<file path="src/rtl/data_mem_responder_if.sv">
// Core data-port bundle between the core (master) and the data-memory responder (slave).
interface data_mem_responder_if #(
    parameter int WORD_SIZE = 16
);
    logic [WORD_SIZE-1:0] DataAddr;
    logic [WORD_SIZE-1:0] DataOut;
    logic                 WriteData;
    logic                 ReadData;
    logic [WORD_SIZE-1:0] DataIn;
    logic                 DataDone;

    modport master (output DataAddr, DataOut, WriteData, ReadData, input DataIn, DataDone);
    modport slave  (input DataAddr, DataOut, WriteData, ReadData, output DataIn, DataDone);
endinterface

</file>
<file path="src/rtl/data_mem_responder.sv">
// Data-memory responder: word RAM behind a 2-stage response pipeline (read data 2 cycles after request).
// Optional MMIO (LEDR at 16'hFFF0, SW at 16'hFFF1) enabled by defining DATA_MMIO_EN.
module data_mem_responder #(
    parameter int    WORD_SIZE = 16,
    parameter int    DEPTH     = 256,
    parameter string INIT_FILE = ""
) (
    input  logic                 Clock,
    input  logic                 Resetn,
`ifdef DATA_MMIO_EN
    output logic [WORD_SIZE-1:0] LEDR,
    input  logic [WORD_SIZE-1:0] SW,
`endif
    data_mem_responder_if.slave  bus
);
    localparam int ADDR_BITS = $clog2(DEPTH);

    typedef enum logic [1:0] {SEL_NONE, SEL_RAM, SEL_LED, SEL_SW} sel_t;

    logic [WORD_SIZE-1:0] mem [DEPTH];
    logic [1:0]           vld_pipe;
    logic                 s1_rd;
    sel_t                 s1_sel;
    logic [ADDR_BITS-1:0] s1_addr;
    logic [WORD_SIZE-1:0] data_in;
    logic [WORD_SIZE-1:0] rd_word;
    logic                 req;
    sel_t                 sel;

    assign req = bus.ReadData | bus.WriteData;

    // Only the low ADDR_BITS index the RAM, and only once the upper bits are known to be zero.
    always_comb begin
        sel = SEL_NONE;
        if (bus.DataAddr[WORD_SIZE-1:ADDR_BITS] == '0) sel = SEL_RAM;
`ifdef DATA_MMIO_EN
        else if (bus.DataAddr == WORD_SIZE'(16'hFFF0)) sel = SEL_LED;
        else if (bus.DataAddr == WORD_SIZE'(16'hFFF1)) sel = SEL_SW;
`endif
    end

    // RAM survives reset; a write commits at the stage-1 edge so a read issued in the same cycle
    // or the next one sees the new value.
    always_ff @(posedge Clock) begin
        if (Resetn && bus.WriteData && sel == SEL_RAM)
            mem[bus.DataAddr[ADDR_BITS-1:0]] <= bus.DataOut;
    end

`ifdef DATA_MMIO_EN
    always_ff @(posedge Clock) begin
        if (!Resetn)                                  LEDR <= '0;
        else if (bus.WriteData && sel == SEL_LED)     LEDR <= bus.DataOut;
    end
`endif

    always_comb begin
        rd_word = '0;
        if (vld_pipe[0] && s1_rd) begin
            case (s1_sel)
                SEL_RAM: rd_word = mem[s1_addr];
`ifdef DATA_MMIO_EN
                SEL_LED: rd_word = LEDR;
                SEL_SW:  rd_word = SW;
`endif
                default: rd_word = '0;
            endcase
        end
    end

    always_ff @(posedge Clock) begin
        if (!Resetn) begin
            vld_pipe <= '0;
            s1_rd    <= 1'b0;
            s1_sel   <= SEL_NONE;
            s1_addr  <= '0;
            data_in  <= '0;
        end else begin
            vld_pipe <= {vld_pipe[0], req};
            s1_rd    <= bus.ReadData;
            s1_sel   <= sel;
            s1_addr  <= bus.DataAddr[ADDR_BITS-1:0];
            data_in  <= rd_word;
        end
    end

    assign bus.DataIn   = data_in;
    assign bus.DataDone = vld_pipe[1];
endmodule
</file>
<file path="src/flat_wrapper.sv">
// flat-port wrapper written by rule: the top's interface ports become plain ports
module data_mem_responder_flat 
#(
    parameter int    WORD_SIZE = 16,
    parameter int    DEPTH     = 256,
    parameter string INIT_FILE = ""
)
  (Clock, Resetn, bus_DataAddr, bus_DataOut, bus_WriteData, bus_ReadData, bus_DataIn, bus_DataDone);
  data_mem_responder_if #(.WORD_SIZE(WORD_SIZE)) bus_i ();
  input  logic Clock;
  input  logic Resetn;
  input wire logic [$bits(bus_i.DataAddr)-1:0] bus_DataAddr;
  input wire logic [$bits(bus_i.DataOut)-1:0] bus_DataOut;
  input wire logic [$bits(bus_i.WriteData)-1:0] bus_WriteData;
  input wire logic [$bits(bus_i.ReadData)-1:0] bus_ReadData;
  output wire logic [$bits(bus_i.DataIn)-1:0] bus_DataIn;
  output wire logic [$bits(bus_i.DataDone)-1:0] bus_DataDone;
  assign bus_i.DataAddr = bus_DataAddr;
  assign bus_i.DataOut = bus_DataOut;
  assign bus_i.WriteData = bus_WriteData;
  assign bus_i.ReadData = bus_ReadData;
  assign bus_DataIn = bus_i.DataIn;
  assign bus_DataDone = bus_i.DataDone;
  data_mem_responder #(.WORD_SIZE(WORD_SIZE), .DEPTH(DEPTH), .INIT_FILE(INIT_FILE)) u_core (.Clock(Clock), .Resetn(Resetn), .bus(bus_i));
endmodule
</file>
<file path="config.mk">
export PLATFORM = ihp-sg13g2
export DESIGN_NAME = data_mem_responder_flat
export DESIGN_NICKNAME = d
export VERILOG_FILES = /design/src/rtl/data_mem_responder_if.sv /design/src/rtl/data_mem_responder.sv /design/src/flat_wrapper.sv
export SDC_FILE = /design/constraint.sdc
export NUM_CORES = 2
export LEC_CHECK = 0
export BUFFER_PORTS_ARGS = -buffer_cell sg13g2_buf_2
export CAP_MARGIN = 20
export CORE_AREA = 30 30 978 981
export CTS_CLUSTER_DIAMETER = 30
export DETAILED_ROUTE_END_ITERATION = 10
export DIE_AREA = 0 0 1008 1011
export PLACE_DENSITY = 0.54
export REMOVE_ABC_BUFFERS = 1
export SETUP_SLACK_MARGIN = 0.5
export SKIP_CTS_REPAIR_TIMING = 1
export SLEW_MARGIN = 20
export SYNTH_ARGS = -nofsm -noshare
export SYNTH_HDL_FRONTEND = slang
export SYNTH_SLANG_ARGS = --single-unit
export TNS_END_PERCENT = 10
</file>
<file path="constraint.sdc">
create_clock -name Clock -period 4 [get_ports Clock]
set_input_delay 0.8 -clock Clock [delete_from_list [all_inputs] [get_ports Clock]]
set_output_delay 0.8 -clock Clock [all_outputs]
set_load 0.05 [all_outputs]
</file>
After elaboration in Yosys (flattened, before gate mapping)
Memory sizes are Yosys's and may differ from the RTL's. A register that Yosys moved wholly into a read port is not among the register bits.
Index checks and enable logic that the tools add are counted.
W data, S select, Z words.

word-level totals
  flip-flop bits (word level) = 13
  memory bits (writable) = 4096
  input port bits = 36
  output and inout port bits = 17
  word-level logic and storage cells = 17
  memories kept = 1

memories
  memory      depth  width  rd ports  clocked after memory_dff  wr ports  line                      text
  u_core.mem  256    16     1         1                         1         data_mem_responder.sv:20  logic [WORD_SIZE-1:0] mem [DEPTH];

cells by class
  eq/ne operators = 2
  muxes and demuxes = 3
  bitwise operators = 1
  reduce and logical (&&, ||, !) cells = 6

operator list
  cell                  count
  $logic_not A8 Y1      1
  $logic_and A1 B1 Y1   3
  $mux W1               3
  $reduce_and A3 Y1     1
  $eq A2 B1 Y1 const B  1
  $eq A1 B1 Y1 const B  1
  $logic_not A1 Y1      1
  $or A1 B1 Y1          1

Depth between registers and ports, before layout
  depth after elaboration = 6
  gate-level depth with buffers = 13

Worst setup path before layout
OpenSTA, ideal clock, no wires.

  path kind = input to register
  start point = input port bus_DataAddr[9]
  end point = memory u_core.mem[55][10]
  arrival time = 2.113 ns
  data required time = 3.878 ns
  path slack = 1.765 ns
  cell stages on the path = 12
  cell sequence = nor4_2 and4_1 buf_8 nand4_1 buf_2 or3_1 buf_8 buf_16 nor2_1 buf_8 buf_8 mux2_1

between the ends
  cells in the longest elaborated chain, start to end = 6

ends and longest elaborated chain
  what                           line                      text
  start: declaration             flat_wrapper.sv:12        input wire logic [$bits(bus_i.DataAddr)-1:0] bus_DataAddr;
  $logic_not A8 Y1               data_mem_responder.sv:35  if (bus.DataAddr[WORD_SIZE-1:ADDR_BITS] == '0) sel = SEL_RAM;
  $mux W1                        data_mem_responder.sv:35
  $eq A1 B1 Y1                   data_mem_responder.sv:45  if (Resetn && bus.WriteData && sel == SEL_RAM)
  $logic_and A1 B1 Y1            data_mem_responder.sv:45
  $mux W1                        data_mem_responder.sv:45
  $mux W1 (not written as such)  data_mem_responder.sv:46  mem[bus.DataAddr[ADDR_BITS-1:0]] <= bus.DataOut;
  end: declaration               data_mem_responder.sv:20

Every way passes these cells.

==> run_results.csv <==
group,metric,value,unit
floorplanning,die_w,1.01,mm
placed_design,post-place-ws,-0.0313,ns
drt,metal2Wirelength,452,mm
synthesis,yosysUniqueCellTypes,35,
sta,worst_pin_slew,1.05,ns
worst_setup_path,cp.arrival,3.90,ns
clock_tree,cts-root-buf,"buf_16",
sta,min_period,3.45,ns
sta,slew-limit-headroom,0.582,
worst_setup_path,cp.required,4.45,ns
layout,drive_gt1_frac,0.146,
clock_tree,path_clk_slew,0.02,ns
global_route,overflow,0,
floorplanning,core_area,899000,um2
synthesis,avgSynthCellArea,28.4,um2
drt,vias,119000,
global_route,grt_pass1_wl,1220,mm
sta,finalSetupViolCount,0,
power_and_ir_drop,power,150,mW
sta,fanout_violations,9,
worst_setup_path,r2r_setup_slack,0.55,ns
worst_setup_path,r2r_end,"u_core.bus.DataIn[7]",
sta,skew,0.0270,ns
run_status,status,"complete, but fails checks",
layout,nets,19100,
drt,wl_per_cell,44.4,um
synthesis,syn_inst,12600,
drt,dr_wl_metal4,21.3,mm
drt,drc,0,
clock_tree,cts_tree,"done",
synthesis,synth_area,358000,um2
layout,finish.instance_area,471000,um2
placed_design,port_buffers,52,
drt,wl_metal3,417,mm
placed_design,placed_cell_area,381000,um2
clock_tree,cts_inserted_buffers,1654,
power_and_ir_drop,ir_drop,0.0145,V
global_route,grt_usage,0.110,
clock_tree,h-tree-depth,8,
floorplanning,die_h,1.01,mm
worst_setup_path,crit_fanout,8,
clock_tree,clk_latency,0.61,ns
worst_setup_path,crit_path_start,"u_core.s1_addr[0]",
clock_tree,cts.sinks,4124,
global_route,grt_max_degree,17,
worst_setup_path,critPathLaunchType,"register",
floorplanning,nWellTaps,0,
global_route,grt_pass1_vias,129000,
floorplanning,die_area,1020000,um2
synthesis,synth_warnings,1,
sta,fmax,290,MHz
worst_setup_path,reg2reg_from,"u_core.s1_addr[0]",
placed_design,place_congestion,0.469,
sta,hold_ws,0.302,ns
sta,rsz0062_at_grt,"yes",
run_status,violations,"fanout limit",
synthesis,ys_ff_latch,4124,
worst_setup_path,cp-end-kind,"register",
power_and_ir_drop,p_per_area,319,nW/um2
layout,fill_cells,45600,
flow_run,cap_violations,0,
synthesis,synthFlopType,"dfrbpq_1",
drt,drt_iter0_drc,6107,
drt,dr.pass1.iters,5,
drt,ant_nets,0,
synthesis,yosys.area.top_type,"dfrbpq_1",
sta,fin_ws,0.549,ns
placed_design,hpwl,670,mm
worst_hold_path,min_path_type,"register to register",
floorplanning,rows,251,
global_route,antenna_found_initial,51,
floorplanning,io_pins,53,
sta,min_period_over_period,0.863,
sta,slew_viol_final,0,
drt,vias_per_cell,5.92,
synthesis,synthTopCellsByArea,"dfrbpq_1, mux2_1, mux4_1, buf_8, buf_16",
worst_setup_path,critPathCapture,"u_core.bus.DataIn[7]",
drt,wl,892,mm
layout,finish.utilization,0.524,
worst_setup_path,critical_path_class,"register to register",
layout,syn_to_final_growth,31.5,%
sta,finalHoldViolCount,0,
synthesis,seq_area_frac_synth,0.564,
synthesis,synth_top_area_share,0.564,
floorplanning,start_util,0.399,
worst_setup_path,r2r.worst_path.cells,14,
clock_tree,cts_buffer_depth,5,
power_and_ir_drop,p_leak,31000,nW
## Yosys cell counts, types with 87 or more instances
library cell	count
a21oi_1	122
a221oi_1	90
a22oi_1	93
buf_1	545
buf_16	102
buf_2	125
buf_4	317
buf_8	410
dfrbpq_1	4124
mux2_1	4313
mux4_1	1015
nand2_1	271
nand2_2	87
nand2b_1	184
nor2_1	167
o21ai_1	283
## cell type report
class,instances,area (um2),area share
clock buffers,1920,84500,0.179
inverters,26,145,0.000308
diodes,25,136,0.000289
repair buffers,2127,17400,0.0370
flip-flops and latches,4124,202000,0.429
tie cells,4124,29900,0.0635
multi-input cells,6959,132000,0.280
clock inverters,789,4990,0.0106
## kinds of logic (layout without fill, tap and decap cells)
logic type / Yosys count / in the layout / synth area share
AND/OR/NAND/NOR: 1014 / 1014 / 0.0246
buffers and inverters: 1525 / 4862 / 0.0674
other: 1 / 4149 / 0.0000203
multiplexers: 5328 / 5328 / 0.326
flip-flops: 4124 / 4124 / 0.564
AO/OA/AOI/OAI: 617 / 617 / 0.0177
## placed cells by master (no fill, tap or decap), types with 21 or more instances in the layout
cell type	n
mux2_1	4313
tiehi	4124
dfrbpq_1	4123
buf_16	1801
buf_1	1604
mux4_1	1015
inv_1	446
buf_2	394
inv_2	361
o21ai_1	283
nand2_1	271
nand2b_1	184
nor2_1	166
buf_8	155
a21oi_1	121
a22oi_1	93
buf_4	93
a221oi_1	90
nand2_2	87
nand3_1	68
and2_1	58
nor3_1	45
nand4_1	33
a21o_1	29
nor2b_1	26
antennanp	25
nor2_2	21
## sequential cells by signal (all words and copies together) (netlist names)
name               flops
u_core.mem          4096
u_core.bus.DataIn     16
u_core.s1_addr         8
u_core.vld_pipe        2
u_core.s1_rd           1
u_core.s1_sel          1
## through the flow
stage	instances	TNS [ns]
finish	20100	0
global route	20100	0
CTS	20100	-0.0186
detailed placement	17400	-0.0313
global placement	17400	-0.0587
floorplan	15200	-413.54
## per-layer routing
| layer | up-vias | GRT usage | part of all wire |
|---|---|---|---|
| Metal5 | - | 0.000517 | 0.0023 |
| Metal4 | 114 | 0.00315 | 0.024 |
| Metal3 | 1918 | 0.189 | 0.47 |
| Metal2 | 56300 | 0.251 | 0.51 |
| Metal1 | 60700 | - | - |
## worst min path at each step
stage                       start                  to  slack (ns)  cells past startpoint
5_1_grt           bus_DataAddr[2]   u_core.s1_addr[2]        0.16                      2
3_3_place_gp   u_core.vld_pipe[0]  u_core.vld_pipe[1]        0.28                      1
2_1_floorplan  u_core.vld_pipe[0]  u_core.vld_pipe[1]        0.27                      1
3_5_place_dp   u_core.vld_pipe[0]  u_core.vld_pipe[1]        0.29                      1
6_report       u_core.vld_pipe[0]  u_core.vld_pipe[1]        0.30                      1
4_1_cts           bus_DataAddr[2]   u_core.s1_addr[2]        0.13                      2
## critical path: stages (launching register included)
cell	delay, ns
dfrbpq_1	0.31
buf_4	0.26
buf_2	0.21
buf_2	0.20
buf_2	0.20
mux4_1	0.13
and2_1	0.09
a21oi_1	0.05
o21ai_1	0.32
a22oi_1	0.32
o21ai_1	0.18
nand4_1	0.56
buf_1	0.19
nand3_1	0.07
buf_1	0.19
## report_power, final
group / internal (mW) / switching, mW
clock network: 68.1 / 22.4
logic: 1.49 / 2.29
registers: 56.0 / 0.0118
No activity file was read; power rests on OpenSTA's default activity.
